### config.mk
export PLATFORM = asap7
export DESIGN_NAME = alu_cmd_ctrl_flat
export DESIGN_NICKNAME = d
export VERILOG_FILES = /design/src/rtl/alu_ctrl_pkg.sv /design/src/rtl/alu_cmd_ctrl_if.sv /design/src/rtl/alu_ctrl_txser.sv /design/src/rtl/alu_cmd_ctrl.sv /design/src/flat_wrapper.sv
export SDC_FILE = /design/constraint.sdc
export NUM_CORES = 1
export LEC_CHECK = 0
export ABC_AREA = 1
export BUFFER_PORTS_ARGS = -buffer_cell BUFx4_ASAP7_75t_R
export CAP_MARGIN = 5
export CORE_MARGIN = 1
export CORE_UTILIZATION = 49
export CORNER = BC
export DETAILED_ROUTE_END_ITERATION = 10
export GPL_TIMING_DRIVEN = 0
export PLACE_DENSITY = 0.8
export SYNTH_ARGS = -nofsm -noshare
export SYNTH_HDL_FRONTEND = slang
export SYNTH_SLANG_ARGS = --single-unit
### constraint.sdc
# times in ps, capacitances in fF
create_clock -name CLK -period 155 [get_ports CLK]
set_clock_uncertainty 5 [all_clocks]
set_input_delay 15.5 -clock CLK [delete_from_list [all_inputs] [get_ports CLK]]
set_output_delay 15.5 -clock CLK [all_outputs]
set_load 2 [all_outputs]
### src/rtl/alu_ctrl_pkg.sv
// Shared types and constants for the ALU command controller.
// ERR_CODE and TIMEOUT_CYC are only referenced when ALU_CTRL_TIMEOUT_EN is defined.
package alu_ctrl_pkg;

  typedef enum logic [2:0] {
    IDLE     = 3'd0,
    GET_A    = 3'd1,
    GET_B    = 3'd2,
    GET_FUN  = 3'd3,
    ALU_RUN  = 3'd4,
    WAIT_RES = 3'd5,
    SEND_LO  = 3'd6,
    SEND_HI  = 3'd7
  } ctrl_state_t;

  localparam logic [7:0]  CMD_OPER    = 8'hCC;
  localparam logic [7:0]  CMD_FUNC    = 8'hDD;
  localparam int          TIMEOUT_CYC = 8;
  localparam logic [15:0] ERR_CODE    = 16'h00EE;

endpackage

### src/rtl/alu_cmd_ctrl_if.sv
// RX / ALU / TX signal bundle; the controller sits on the slave modport.
interface alu_cmd_ctrl_if #(
  parameter int Op_Width  = 8,
  parameter int Fun_Width = 4
);
  logic [7:0]            RX_P_DATA;
  logic                  RX_D_VLD;
  logic [Op_Width-1:0]   ALU_A;
  logic [Op_Width-1:0]   ALU_B;
  logic [Fun_Width-1:0]  ALU_FUN;
  logic                  ALU_EN;
  logic [2*Op_Width-1:0] ALU_OUT;
  logic                  OUT_VALID;
  logic [7:0]            TX_P_DATA;
  logic                  TX_D_VLD;
  logic                  TX_BUSY;
  logic                  CTRL_BUSY;

  modport slave (
    input  RX_P_DATA, RX_D_VLD, ALU_OUT, OUT_VALID, TX_BUSY,
    output ALU_A, ALU_B, ALU_FUN, ALU_EN, TX_P_DATA, TX_D_VLD, CTRL_BUSY
  );

  modport master (
    output RX_P_DATA, RX_D_VLD, ALU_OUT, OUT_VALID, TX_BUSY,
    input  ALU_A, ALU_B, ALU_FUN, ALU_EN, TX_P_DATA, TX_D_VLD, CTRL_BUSY
  );
endinterface

### src/rtl/alu_ctrl_txser.sv
// Two-byte result serializer: low byte first, then high byte, each held until the
// transmitter accepts it (valid high and busy low).
module alu_ctrl_txser #(
  parameter int Res_Width = 16
) (
  input  logic                 clk,
  input  logic                 rst_n,
  input  logic                 load,
  input  logic [Res_Width-1:0] result,
  input  logic                 tx_busy,
  output logic                 tx_vld,
  output logic [7:0]           tx_data,
  output logic                 accept
);

  logic hi;

  assign accept = tx_vld & ~tx_busy;

  always_ff @(posedge clk or negedge rst_n) begin
    if (!rst_n) begin
      tx_vld <= 1'b0;
      hi     <= 1'b0;
    end else if (load) begin
      tx_vld <= 1'b1;
      hi     <= 1'b0;
    end else if (accept) begin
      if (hi) tx_vld <= 1'b0;
      hi <= ~hi;
    end
  end

  // Data is a pure function of registers, so it cannot move while the transmitter stalls.
  assign tx_data = !tx_vld ? 8'h00 : (hi ? result[15:8] : result[7:0]);

endmodule

### src/rtl/alu_cmd_ctrl.sv
// Command controller: parses 0xCC/0xDD frames from RX, runs the ALU and returns the result over TX.
// Define ALU_CTRL_TIMEOUT_EN to bound the wait for OUT_VALID and return ERR_CODE on expiry.
import alu_ctrl_pkg::*;

module alu_cmd_ctrl #(
  parameter int Op_Width  = 8,
  parameter int Fun_Width = 4
) (
  input logic           CLK,
  input logic           RST,
  alu_cmd_ctrl_if.slave bus
);

  ctrl_state_t           state, state_nxt;
  logic [Op_Width-1:0]   a_reg, b_reg;
  logic [Fun_Width-1:0]  fun_reg;
  logic [2*Op_Width-1:0] result, res_nxt;
  logic                  res_load;
  logic                  alu_en;
  logic                  tx_accept;

`ifdef ALU_CTRL_TIMEOUT_EN
  localparam int TO_W = $clog2(TIMEOUT_CYC);
  logic [TO_W-1:0] to_cnt;
  logic            to_expired;

  // Held at zero outside WAIT_RES, so every entry starts a fresh count.
  always_ff @(posedge CLK or negedge RST) begin
    if (!RST)                   to_cnt <= '0;
    else if (state != WAIT_RES) to_cnt <= '0;
    else                        to_cnt <= to_cnt + 1'b1;
  end

  assign to_expired = (to_cnt == TO_W'(TIMEOUT_CYC - 1));
`endif

  always_comb begin
    state_nxt = state;
    res_load  = 1'b0;
    res_nxt   = bus.ALU_OUT;
    case (state)
      IDLE: begin
        if (bus.RX_D_VLD) begin
          if (bus.RX_P_DATA == CMD_OPER)      state_nxt = GET_A;
          else if (bus.RX_P_DATA == CMD_FUNC) state_nxt = GET_FUN;
        end
      end
      GET_A:   if (bus.RX_D_VLD) state_nxt = GET_B;
      GET_B:   if (bus.RX_D_VLD) state_nxt = GET_FUN;
      GET_FUN: if (bus.RX_D_VLD) state_nxt = ALU_RUN;
      ALU_RUN: state_nxt = WAIT_RES;
      WAIT_RES: begin
        if (bus.OUT_VALID) begin
          res_load  = 1'b1;
          state_nxt = SEND_LO;
        end
`ifdef ALU_CTRL_TIMEOUT_EN
        else if (to_expired) begin
          res_load  = 1'b1;
          res_nxt   = (2*Op_Width)'(ERR_CODE);
          state_nxt = SEND_LO;
        end
`endif
      end
      SEND_LO: if (tx_accept) state_nxt = SEND_HI;
      SEND_HI: if (tx_accept) state_nxt = IDLE;
      default: state_nxt = IDLE;
    endcase
  end

  // ALU_EN is registered from the next state so it is high exactly for the ALU_RUN cycle.
  always_ff @(posedge CLK or negedge RST) begin
    if (!RST) begin
      state   <= IDLE;
      a_reg   <= '0;
      b_reg   <= '0;
      fun_reg <= '0;
      result  <= '0;
      alu_en  <= 1'b0;
    end else begin
      state  <= state_nxt;
      alu_en <= (state_nxt == ALU_RUN);
      if (bus.RX_D_VLD) begin
        case (state)
          GET_A:   a_reg   <= Op_Width'(bus.RX_P_DATA);
          GET_B:   b_reg   <= Op_Width'(bus.RX_P_DATA);
          GET_FUN: fun_reg <= bus.RX_P_DATA[Fun_Width-1:0];
          default: ;
        endcase
      end
      if (res_load) result <= res_nxt;
    end
  end

  assign bus.ALU_A     = a_reg;
  assign bus.ALU_B     = b_reg;
  assign bus.ALU_FUN   = fun_reg;
  assign bus.ALU_EN    = alu_en;
  assign bus.CTRL_BUSY = (state != IDLE);

  alu_ctrl_txser #(
    .Res_Width (2*Op_Width)
  ) u_txser (
    .clk     (CLK),
    .rst_n   (RST),
    .load    (res_load),
    .result  (result),
    .tx_busy (bus.TX_BUSY),
    .tx_vld  (bus.TX_D_VLD),
    .tx_data (bus.TX_P_DATA),
    .accept  (tx_accept)
  );

endmodule
### src/flat_wrapper.sv
// flat-port wrapper written by rule: the top's interface ports become plain ports
module alu_cmd_ctrl_flat 
#(
  parameter int Op_Width  = 8,
  parameter int Fun_Width = 4
)
  (CLK, RST, bus_RX_P_DATA, bus_RX_D_VLD, bus_ALU_OUT, bus_OUT_VALID, bus_TX_BUSY, bus_ALU_A, bus_ALU_B, bus_ALU_FUN, bus_ALU_EN, bus_TX_P_DATA, bus_TX_D_VLD, bus_CTRL_BUSY);
  alu_cmd_ctrl_if #(.Op_Width(Op_Width), .Fun_Width(Fun_Width)) bus_i ();
  input logic CLK;
  input logic RST;
  input wire logic [$bits(bus_i.RX_P_DATA)-1:0] bus_RX_P_DATA;
  input wire logic [$bits(bus_i.RX_D_VLD)-1:0] bus_RX_D_VLD;
  input wire logic [$bits(bus_i.ALU_OUT)-1:0] bus_ALU_OUT;
  input wire logic [$bits(bus_i.OUT_VALID)-1:0] bus_OUT_VALID;
  input wire logic [$bits(bus_i.TX_BUSY)-1:0] bus_TX_BUSY;
  output wire logic [$bits(bus_i.ALU_A)-1:0] bus_ALU_A;
  output wire logic [$bits(bus_i.ALU_B)-1:0] bus_ALU_B;
  output wire logic [$bits(bus_i.ALU_FUN)-1:0] bus_ALU_FUN;
  output wire logic [$bits(bus_i.ALU_EN)-1:0] bus_ALU_EN;
  output wire logic [$bits(bus_i.TX_P_DATA)-1:0] bus_TX_P_DATA;
  output wire logic [$bits(bus_i.TX_D_VLD)-1:0] bus_TX_D_VLD;
  output wire logic [$bits(bus_i.CTRL_BUSY)-1:0] bus_CTRL_BUSY;
  assign bus_i.RX_P_DATA = bus_RX_P_DATA;
  assign bus_i.RX_D_VLD = bus_RX_D_VLD;
  assign bus_i.ALU_OUT = bus_ALU_OUT;
  assign bus_i.OUT_VALID = bus_OUT_VALID;
  assign bus_i.TX_BUSY = bus_TX_BUSY;
  assign bus_ALU_A = bus_i.ALU_A;
  assign bus_ALU_B = bus_i.ALU_B;
  assign bus_ALU_FUN = bus_i.ALU_FUN;
  assign bus_ALU_EN = bus_i.ALU_EN;
  assign bus_TX_P_DATA = bus_i.TX_P_DATA;
  assign bus_TX_D_VLD = bus_i.TX_D_VLD;
  assign bus_CTRL_BUSY = bus_i.CTRL_BUSY;
  alu_cmd_ctrl #(.Op_Width(Op_Width), .Fun_Width(Fun_Width)) u_core (.CLK(CLK), .RST(RST), .bus(bus_i));
endmodule
Word level (Yosys, flattened, before mapping)
Cells that the tools add are included.
{ "op_classes": {"shift": 0, "n_div": 0, "multipliers": 0, "n_lt_le_gt_ge": 0, "n_addsub": 0, "bitwise_logic": 3, "n_eq_ne": 10, "muxes": 19, "reduce_logical": 8} }
{ "op_table": {"columns": ["operator", "n"], "rows": [
  ["2-to-1 mux 3 bit", 9],
  ["case mux 3 bit (8 select lines)", 1],
  ["== test 8 bit (second input constant)", 2],
  ["2-to-1 mux 8 bit", 2],
  ["== test 3 bit (second input constant)", 5],
  ["AND reduction 2 bit", 4],
  ["2-to-1 mux 1 bit", 7],
  ["== test 3 x 2 -> 1 bit (second input constant)", 2],
  ["nonzero test 2 bit", 2],
  ["== test 3 x 1 -> 1 bit (second input constant)", 1],
  ["logical NOT 3 bit", 1],
  ["nonzero test 3 bit", 1],
  ["NOT 1 bit", 2],
  ["bitwise AND 1 bit", 1]
]} }
{ "word_totals": {"out_inout_bits": 31, "romBits": 0, "n_memories": 0, "ram_bits": 0, "regBits": 42, "latch_bits": 0, "in_bits": 29, "elab_cells": 48} }

Depth between registers and ports, before layout
Gate-level depths: netlist (run 1).
{ "logic_depth": {"depth_word": 6, "depth_mapped": 7, "ltp_nobuf": 6} }

Hierarchy
From an unflattened synthesis (run 1), not the netlist that was laid out.
{ "unflattened": {"hier_cells": 244, "area_unflattened_um2": 33.592} }
{ "modules_own_cells": {"columns": ["module", "n_inst", "area_each_um2", "cells_per_inst"], "rows": [
  ["alu_cmd_ctrl", 1, 29.102, 204],
  ["alu_ctrl_txser", 1, 4.491, 40]
]} }

Worst setup path after synthesis (run 1)
No wires, ideal clock.
{ "synth_path": {"path_kind": "register to register", "start": "register u_core.state[0]", "end": "register u_core.result[5]", "period_less_slack_ps": 171.5, "t_arrival_ps": 151.8, "path_buffers": 1, "required_time_ps": 135.4, "path_stages_with_launch": 5, "setup_slack_ps": -16.5, "setup_ps": 14.6, "path_cell_list": "DFFASRHQNx1 > NOR2x1 > NAND2x2 > BUFx6f > AO21x2"} }
{ "synth_between": {"elab_chain_cells": 2} }
{ "synth_rtl": {"columns": ["item", "line", "text"], "rows": [
  ["from (decl)", "alu_cmd_ctrl.sv:14", "ctrl_state_t state, state_nxt;"],
  ["from (signal assigned)", "alu_cmd_ctrl.sv:81", "state <= state_nxt;"],
  ["== test 3 bit", "alu_cmd_ctrl.sv:41", "case (state)"],
  ["2-to-1 mux 1 bit", "alu_cmd_ctrl.sv:41", null],
  ["to (signal assigned)", "alu_cmd_ctrl.sv:91", "if (res_load) result <= res_nxt;"],
  ["to (decl)", "alu_cmd_ctrl.sv:17", "logic [2*Op_Width-1:0] result, res_nxt;"]
]} }
No other way between the ends.
A chain may end at the register's enable or synchronous reset.

Final worst setup path (run 1)
{ "layout_path": {"start": "register u_core.u_txser.tx_vld", "end": "output port bus_TX_P_DATA[3]"} }
{ "layout_between": {"elab_chain_cells": 1} }
{ "layout_rtl": {"columns": ["item", "line", "text"], "rows": [
  ["from (decl)", "alu_ctrl_txser.sv:11", "output logic tx_vld,"],
  ["from (signal assigned)", "alu_ctrl_txser.sv:22", "tx_vld <= 1'b0;"],
  ["from (signal assigned)", "alu_ctrl_txser.sv:25", "tx_vld <= 1'b1;"],
  ["from (signal assigned)", "alu_ctrl_txser.sv:28", "if (hi) tx_vld <= 1'b0;"],
  ["2-to-1 mux 8 bit", "alu_ctrl_txser.sv:34", "assign tx_data = !tx_vld ? 8'h00 : (hi ? result[15:8] : result[7:0]);"],
  ["to (decl)", "flat_wrapper.sv:20", "output wire logic [$bits(bus_i.TX_P_DATA)-1:0] bus_TX_P_DATA;"]
]} }
No other way between the ends.

==> impl_metrics.env, run 1 <==
export IMPL_clk_pin_slew_ps=27
export IMPL_synth_area_leaders="DFFASRHQNx1 (49%), NOR2x1 (8.0%), INVx1 (6.8%), AO21x1 (6.4%), OA21x2 (5.3%)"
export IMPL_rsz0062_at_grt="yes"
export IMPL_drtPass1Iterations=4
export IMPL_reg2reg_depth=6
export IMPL_cts_buffers=5
export IMPL_min_path_type="in -> reg"
export IMPL_cts_max_path_buffers=2
export IMPL_multi_input_comb_area_um2=14.3
export IMPL_wl_m2_um=231
export IMPL_grt_pass1_vias=2458
export IMPL_min_path_cells=3
export IMPL_worst_hold_startpoint="bus_RX_P_DATA[1]"
export IMPL_start_kind="register"
export IMPL_grt_start_max_net_pins=43
export IMPL_nFillCells=305
export IMPL_dr_first_iter_drc_count=29
export IMPL_syn_to_final_growth_pct=50.1
export IMPL_setup_viol=46
export IMPL_synthFlopType="DFFASRHQNx1"
export IMPL_path_cells="INVx2 > OA21x2 > OA21x2 > BUFx6f"
export IMPL_cp_common_cell="OA21x2"
export IMPL_stdcell_count=458
export IMPL_yosysMostFrequentCell="INVx1"
export IMPL_wirelength_um=703
export IMPL_syn_cell_area_um2=32.7
export IMPL_period_share_pct=116
export IMPL_endpoint_kind="output pin"
export IMPL_vias=2610
export IMPL_hold_viol=0
export IMPL_max_slew_worst_pin_slew_ps=133
export IMPL_cp_slowest_cell="DFFASRHQNx1"
export IMPL_total_power_uw=2530
export IMPL_crit_fanout=5
export IMPL_cts_tree="built"
export IMPL_yosys_warnings=1
export IMPL_die_w_um=10.2
export IMPL_r2r_setup_slack_ps=-9
export IMPL_wire_per_inst_um=1.53
export IMPL_r2r_end="u_core.bus.ALU_B[6]$_DFFE_PN0P_"
export IMPL_pin_count=60
export IMPL_place_hpwl_um=478
export IMPL_place_area_um2=42.3
export IMPL_cts_sinks=42
export IMPL_final_seq_area_um2=15.9
export IMPL_crit_required_ps=135
export IMPL_grtUsageTotal_pct=8.38
export IMPL_die_h_um=10.2
export IMPL_slew_headroom_pct=58.4
export IMPL_drc=0
export IMPL_arrival_ps=160
export IMPL_worst_path_buf_inv=2
export IMPL_routed_top_layer="M5"
export IMPL_dp_cells=400
export IMPL_drive_gt1_share_pct=46.8
export IMPL_dieArea_um2=103
export IMPL_async_flop_share_pct=100
export IMPL_crit_family="flip-flops"
export IMPL_synthCells=242
export IMPL_peakVddDrop_uv=14200
export IMPL_maxSlewViolCount=0
export IMPL_htreeDepth=2
export IMPL_via_per_inst=5.70
export IMPL_wl_m3_um=350
export IMPL_max_freq_ghz=5.55
export IMPL_ys_seq_area_share_pct=48.7
export IMPL_root_buffer="BUFx2"
export IMPL_nNetsFinal=429
export IMPL_synth_avg_cell_area_um2=0.135
export IMPL_cpPeakStageDelay_ps=56
export IMPL_tns_ps=-392
export IMPL_p_leak_uw=0.0268
export IMPL_ys_ff_latch=42
export IMPL_drv_cap=0
export IMPL_gp_routability_congestion=0.540
export IMPL_synth_top_cell_by_area="DFFASRHQNx1"
export IMPL_diodes=0
export IMPL_synth_common_cells="INVx1 (51), DFFASRHQNx1 (42), NOR2x1 (30)"
export IMPL_rows=29
export IMPL_synth_top_area_share_pct=48.7
export IMPL_worstReg2RegStart="u_core.state[2]$_DFF_PN0_"
export IMPL_violations="setup timing"
export IMPL_crit_type="reg -> out"
export IMPL_holdPathEnd="u_core.bus.ALU_FUN[1]$_DFFE_PN0P_"
export IMPL_worst_slack_ps=-25.1
export IMPL_clk_latency_ps=39
export IMPL_io_buffers=59
export IMPL_start_util_pct=51.6
export IMPL_grt_pass1_wl_um=1090
export IMPL_period_needed_ps=180
export IMPL_core_um2=63.4
export IMPL_powerDensity_nw_per_um2=51500
export IMPL_finish_utilization_pct=77.4
export IMPL_synth_distinct_cells=26
export IMPL_antenna_left=0
export IMPL_crit_path_start="u_core.u_txser.tx_vld$_DFFE_PN0P_"
export IMPL_wl_m4_um=81
export IMPL_status="finished, violations left"
export IMPL_final_area_um2=49.1
export IMPL_grt_ovfl_total=0
[flip-flops by register name (all words and copies together), names as in the netlist]
signal                 count
u_core.result             16
u_core.bus.ALU_A           8
u_core.bus.ALU_B           8
u_core.bus.ALU_FUN         4
u_core.state               3
u_core.bus.ALU_EN          1
u_core.u_txser.hi          1
u_core.u_txser.tx_vld      1
[metrics by stage]
stage | setup slack [ps] | hold slack [ps]
2_1_floorplan | -13.9 | -6.40
3_3_place_gp | -24.0 | 25.1
3_5_place_dp | -24.5 | 25.5
4_1_cts | -23.1 | 0.0446
5_1_grt | -31.4 | 0.761
6_report | -25.1 | 1.90
[how the worst max path moves through the flow]
stage / endpoint / slack, ps / cells after the start
after floorplan: u_core.bus.ALU_B[5]$_DFFE_PN0P_ / -14 / 5
after global placement: u_core.bus.ALU_B[6]$_DFFE_PN0P_ / -24 / 5
after detailed placement: u_core.bus.ALU_B[6]$_DFFE_PN0P_ / -25 / 6
after CTS: bus_TX_P_DATA[4] / -23 / 4
after global routing: bus_TX_P_DATA[7] / -31 / 4
final: bus_TX_P_DATA[3] / -25 / 4
[cell usage in the layout (no fill, tap or decap)]
master,count
XNOR2x2,1
TIEHIx1,42
BUFx2,31
NOR2x2,16
AND3x1,16
NAND2x1,15
OR2x2,1
NOR2x1,17
INVx2,4
NAND3x1,3
AOI21x1,2
OR3x1,1
OA21x2,17
BUFx4,50
INVx1,48
AND2x4,2
BUFx3,16
AO21x2,14
BUFx12,2
INVx3,2
AND2x2,2
AO21x1,24
BUFx4f,2
NAND2x2,4
NOR3x1,2
DFFASRHQNx1,42
BUFx6f,23
OAI21x1,1
[tightest hold or removal path: cells and delay by family]
family          cells  cell delay, ps
compound gates      1              16
buf+inv             2              30
[kinds of logic after synthesis]
| logic type | Yosys count | synth area share [%] |
|---|---|---|
| buf+inv | 62 | 10.3 |
| other cells | 1 | 0.134 |
| simple gates | 78 | 23.2 |
| xor+xnor | 1 | 0.490 |
| flops | 42 | 48.7 |
| compound gates | 58 | 17.2 |
[layer usage]
layer,global-route usage (%),up-vias
M5,3.23,0
M7,0,-
M1,-,1016
M2,17.6,1360
M6,0,0
M4,2.82,41
M3,17.4,193
[where the power goes]
| part | switching (uW) | leakage (uW) | internal (uW) |
|---|---|---|---|
| sequential | 81.2 | 0.00475 | 660 |
| clock | 131 | 0.000674 | 131 |
| combinational | 694 | 0.0214 | 831 |
[area by class of cell]
cell class              instances  area share (%)
repair buffers                111            22.8
inverters                      53            4.93
flip-flops and latches         42            32.4
plain buffers                   6            1.57
clock buffers                   7            1.69
well taps                      58            3.45
tie cells                      42            3.74
repair inverters                1           0.119
multi-input cells             138            29.2
[what timing repair did]
item	in CTS	in global routing
gates resized for setup	33	26
setup endpoints to repair	51	50
hold buffers	23	2
endpoints found under the hold margin	62	2
pin swaps	6	15
gates cloned	3	2
setup buffers	15	9
No activity file was read; power rests on OpenSTA's default activity.
==> run 2, diff against run 1 <==
RECOVER_POWER = 50   (was not set)
SKIP_CTS_REPAIR_TIMING = 1   (was not set)
==> run 2 against run 1 <==
  * The run still ends with setup timing unresolved
  * Combinational power about the same
  * Maximum frequency decreased by 4.0%
  * Critical path depth unchanged
  * Non-clock buffer count increased by 5
  * Die area unchanged
  * Critical path type unchanged
==> impl_metrics.env, run 2 (synthesis results as in run 1) <==
export IMPL_drv_cap=0
export IMPL_grt_pass1_wl_um=979
export IMPL_crit_family="flip-flops"
export IMPL_powerDensity_nw_per_um2=51800
export IMPL_slew_headroom_pct=58.0
export IMPL_arrival_ps=167
export IMPL_grt_start_max_net_pins=43
export IMPL_diodes=0
export IMPL_grtUsageTotal_pct=7.59
export IMPL_setup_viol=48
export IMPL_drtPass1Iterations=4
export IMPL_max_slew_worst_pin_slew_ps=134
export IMPL_die_h_um=10.2
export IMPL_peakVddDrop_uv=12500
export IMPL_path_cells="INVx2 > OA21x2 > OA21x2 > BUFx6f"
export IMPL_hold_viol=0
export IMPL_rows=29
export IMPL_core_um2=63.4
export IMPL_total_power_uw=2540
export IMPL_rsz0062_at_grt="yes"
export IMPL_htreeDepth=2
export IMPL_start_util_pct=51.6
export IMPL_drive_gt1_share_pct=46.2
export IMPL_dieArea_um2=103
export IMPL_worst_hold_startpoint="bus_RX_P_DATA[1]"
export IMPL_antenna_left=0
export IMPL_worst_slack_ps=-32.6
export IMPL_cpPeakStageDelay_ps=59
export IMPL_syn_to_final_growth_pct=49.9
export IMPL_nNetsFinal=434
export IMPL_vias=2620
export IMPL_max_freq_ghz=5.33
export IMPL_final_seq_area_um2=15.9
export IMPL_finish_utilization_pct=77.3
export IMPL_pin_count=60
export IMPL_start_kind="register"
export IMPL_cts_tree="built"
export IMPL_final_area_um2=49.0
export IMPL_reg2reg_depth=6
export IMPL_r2r_setup_slack_ps=-22
export IMPL_final_cell_mix="BUFx4 (50), INVx1 (48), DFFASRHQNx1 (42), TIEHIx1 (42), BUFx2 (31)"
export IMPL_worstReg2RegStart="u_core.state[1]$_DFF_PN0_"
export IMPL_wirelength_um=718
export IMPL_drc=0
export IMPL_cp_slowest_cell="DFFASRHQNx1"
export IMPL_root_buffer="BUFx2"
export IMPL_place_area_um2=42.3
export IMPL_min_path_cells=3
export IMPL_place_hpwl_um=478
export IMPL_crit_type="reg -> out"
export IMPL_min_path_type="in -> reg"
export IMPL_nFillCells=290
export IMPL_grt_ovfl_total=0
export IMPL_cp_common_cell="OA21x2"
export IMPL_clk_pin_slew_ps=27
export IMPL_multi_input_comb_area_um2=14.0
export IMPL_r2r_end="u_core.result[6]$_DFFE_PN0P_"
export IMPL_dpl_worst_slack_ps=-24.5
export IMPL_cts_max_path_buffers=2
export IMPL_p_leak_uw=0.0268
export IMPL_clk_latency_ps=40
export IMPL_dr_first_iter_drc_count=38
export IMPL_crit_required_ps=135
export IMPL_cts_buffers=5
export IMPL_top_register="u_core.result"
export IMPL_period_needed_ps=188
export IMPL_status="finished, violations left"
export IMPL_worst_path_buf_inv=2
export IMPL_maxSlewViolCount=0
export IMPL_grt_pass1_vias=2244
export IMPL_endpoint_kind="output pin"
export IMPL_holdPathEnd="u_core.bus.ALU_FUN[1]$_DFFE_PN0P_"
export IMPL_die_w_um=10.2
export IMPL_io_buffers=59
export IMPL_wire_per_inst_um=1.55
export IMPL_crit_fanout=5
export IMPL_violations="setup timing"
export IMPL_final_common_cell="BUFx4"
export IMPL_via_per_inst=5.66
export IMPL_cts_sinks=42
export IMPL_largest_register_ffs=16
export IMPL_gp_routability_congestion=0.540
export IMPL_period_share_pct=121
run 2: cell count changes in the layout (fill, tap and decap cells not counted):
cell	previous run	this run
NOR2x2	16	12
NAND2x1	15	16
NAND2x2	4	3
INVx2	4	5
NOR2x1	17	21
INVx3	2	1
BUFx3	16	24
BUFx6f	23	20
run 2: worst register-to-register path, stage by stage (launching register included):
cell and delay, ps:
DFFASRHQNx1 62, INVx2 14, BUFx6f 16, NOR2x2 12, NAND2x2 23, BUFx6f 19, AO21x2 15
run 2: report_power, final:
part           leakage (uW)  internal (uW)  switching (uW)
clock              0.000674            131             130
sequential          0.00475            660            90.4
combinational        0.0214            841             686
total                0.0268           1630             906
run 2: per-layer routing:
layer	share of wire, %	vias up	GRT usage (%)	routed length [um]
M1	-	1026	-	-
M4	11	46	2.62	79
M6	0	0	0	0
M7	0	-	0	0
M3	49	157	14.9	354
M2	33	1391	16.5	236
M5	6.5	0	3.44	47
run 2: final cells by class:
type | count | area share [%]
flip-flops and latches | 42 | 32.5
multi-input cells | 138 | 28.6
repair buffers | 115 | 23.1
inverters | 53 | 4.91
tie cells | 42 | 3.75
well taps | 58 | 3.45
plain buffers | 7 | 1.87
clock buffers | 7 | 1.69
repair inverters | 1 | 0.119
run 2: how the worst max path moves through the flow:
stage	from	to	slack, ps	cells past startpoint
after global routing	u_core.u_txser.tx_vld$_DFFE_PN0P_	bus_TX_P_DATA[5]	-38	4
final	u_core.u_txser.tx_vld$_DFFE_PN0P_	bus_TX_P_DATA[5]	-33	4
after floorplan	u_core.state[0]$_DFF_PN0_	u_core.bus.ALU_B[5]$_DFFE_PN0P_	-14	5
after global placement	u_core.state[0]$_DFF_PN0_	u_core.bus.ALU_B[6]$_DFFE_PN0P_	-24	5
after CTS	u_core.state[0]$_DFF_PN0_	bus_CTRL_BUSY	-49	4
after detailed placement	u_core.state[0]$_DFF_PN0_	u_core.bus.ALU_B[6]$_DFFE_PN0P_	-25	6
run 2: metrics by stage:
step / instances / hold WS [ps] / setup TNS, ps
after floorplan: 283 / -6.40 / -318
after global placement: 400 / 25.1 / -631
after detailed placement: 400 / 25.5 / -669
after CTS: 407 / -19.3 / -1279
after global routing: 463 / 0.107 / -1022
final: 463 / 1.70 / -816
==> run 3, diff against run 2 <==
RECOVER_POWER = 100   (was 50)
==> run 3 against run 2 <==
  * Setup slack hardly changed
  * Total power hardly changed
  * Final cell count stayed put
  * Maximum frequency hardly changed
  * Clock power hardly changed
  * Via count is 0.15% higher
  * Wire length stayed put
  * Die area stayed put
  * Critical endpoint unchanged
  * The flow still finishes with violations (setup timing)
  * Hold slack hardly changed
  * Global-route usage stayed put
  * Core utilization hardly changed
==> impl_metrics.env, run 3 (synthesis results as in run 1) <==
export IMPL_slew_headroom_pct=58.0
export IMPL_antenna_left=0
export IMPL_hold_viol=0
export IMPL_arrival_ps=167
export IMPL_syn_to_final_growth_pct=49.9
export IMPL_rows=29
export IMPL_hold_ws_ps=1.69
export IMPL_setup_viol=50
export IMPL_total_power_uw=2540
export IMPL_root_buffer="BUFx2"
export IMPL_p_leak_uw=0.0268
export IMPL_cts_buffers=5
export IMPL_wire_per_inst_um=1.55
export IMPL_gp_routability_congestion=0.540
export IMPL_die_h_um=10.2
export IMPL_grt_pass1_wl_um=979
export IMPL_rsz0062_at_grt="yes"
export IMPL_peakVddDrop_uv=12500
export IMPL_io_buffers=59
export IMPL_pin_count=60
export IMPL_crit_fanout=5
export IMPL_crit_required_ps=135
export IMPL_grt_pass1_vias=2244
export IMPL_powerDensity_nw_per_um2=51700
export IMPL_grt_start_max_net_pins=43
export IMPL_clk_latency_ps=40
export IMPL_drc=0
export IMPL_min_path_type="in -> reg"
export IMPL_maxSlewViolCount=0
export IMPL_wl_m3_um=355
export IMPL_cts_sinks=42
export IMPL_grtUsageTotal_pct=7.59
export IMPL_crit_type="reg -> out"
export IMPL_dr_first_iter_drc_count=33
export IMPL_vias=2624
export IMPL_endpoint_kind="output pin"
export IMPL_htreeDepth=2
export IMPL_final_common_cell="BUFx4"
export IMPL_wl_m4_um=79
export IMPL_die_w_um=10.2
export IMPL_cts_max_path_buffers=2
export IMPL_status="finished, violations left"
export IMPL_core_um2=63.4
export IMPL_largest_register_ffs=16
export IMPL_via_per_inst=5.67
export IMPL_place_hpwl_um=478
export IMPL_drv_cap=0
export IMPL_diodes=0
export IMPL_drive_gt1_share_pct=46.2
export IMPL_max_slew_worst_pin_slew_ps=134
export IMPL_final_cell_mix="BUFx4 (50), INVx1 (48), DFFASRHQNx1 (42), TIEHIx1 (42), BUFx2 (32)"
export IMPL_wirelength_um=718
export IMPL_place_area_um2=42.3
export IMPL_period_share_pct=121
export IMPL_cts_tree="built"
export IMPL_clk_pin_slew_ps=27
export IMPL_max_freq_ghz=5.33
export IMPL_start_util_pct=51.6
export IMPL_nFillCells=290
export IMPL_drtPass1Iterations=4
export IMPL_violations="setup timing"
export IMPL_wl_m2_um=236
export IMPL_start_kind="register"
export IMPL_dieArea_um2=103
export IMPL_grt_ovfl_total=0
export IMPL_final_area_um2=49.0
export IMPL_nNetsFinal=434
export IMPL_worst_slack_ps=-32.6
export IMPL_top_register="u_core.result"
export IMPL_period_needed_ps=188
## run 3: cell types whose count changed in the layout (fill, tap and decap cells not counted)
| cell | previous run | this run |
|---|---|---|
| BUFx2 | 31 | 32 |
| BUFx3 | 24 | 23 |
## run 3: path summary, 6_finish.rpt
path / start / endpoint / slack (ps) / depth (start not counted)
setup / recovery: u_core.u_txser.tx_vld$_DFFE_PN0P_ / bus_TX_P_DATA[5] / -33 / 4
hold / removal: bus_RX_P_DATA[1] / u_core.bus.ALU_FUN[1]$_DFFE_PN0P_ / 2 / 3
setup reg to reg: u_core.state[1]$_DFF_PN0_ / u_core.result[6]$_DFFE_PN0P_ / -22 / 6
hold reg to reg: u_core.bus.ALU_A[4]$_DFFE_PN0P_ / u_core.bus.ALU_A[4]$_DFFE_PN0P_ / 42 / 2
max in group asynchronous: RST / u_core.bus.ALU_A[1]$_DFFE_PN0P_ / 98 / 3
min in group asynchronous: RST / u_core.result[14]$_DFFE_PN0P_ / 17 / 3
## run 3: layout make-up
cell class	count	area [um2]	area share (%)
flip-flops and latches	42	15.9	32.5
clock buffers	7	0.831	1.70
inverters	53	2.41	4.91
tie cells	42	1.84	3.75
repair buffers	115	11.3	23.1
plain buffers	7	0.919	1.87
multi-input cells	138	14.0	28.6
well taps	58	1.69	3.45
repair inverters	1	0.0583	0.119
## run 3: worst max-delay path, cell delays in order (launching register included)
cell and delay [ps]:
DFFASRHQNx1 59, INVx2 17, OA21x2 19, OA21x2 18, BUFx6f 13
## run 3: power by group
part | switching [uW] | total (uW) | internal [uW]
combinational | 686 | 1520 | 839
clock | 130 | 261 | 131
sequential | 90.1 | 750 | 660
total | 906 | 2540 | 1630
## run 3: per-layer routing
layer  up-vias  track usage, %  share of wire, %
M1        1026               -                 -
M6           0               0                 0
M5           0            3.44               6.5
M3         160            14.9                49
M4          46            2.62                11
M2        1392            16.5                33
M7           -               0                 0
## run 3: stage by stage
step	instances	setup TNS (ps)	util [%]	worst slack [ps]
floorplan	283	-318	-	-13.9
global placement	400	-631	66.7	-24.0
detailed placement	400	-669	66.7	-24.5
CTS	407	-1279	68.0	-49.3
global route	463	-1025	77.3	-37.8
finish	463	-816	77.3	-32.6
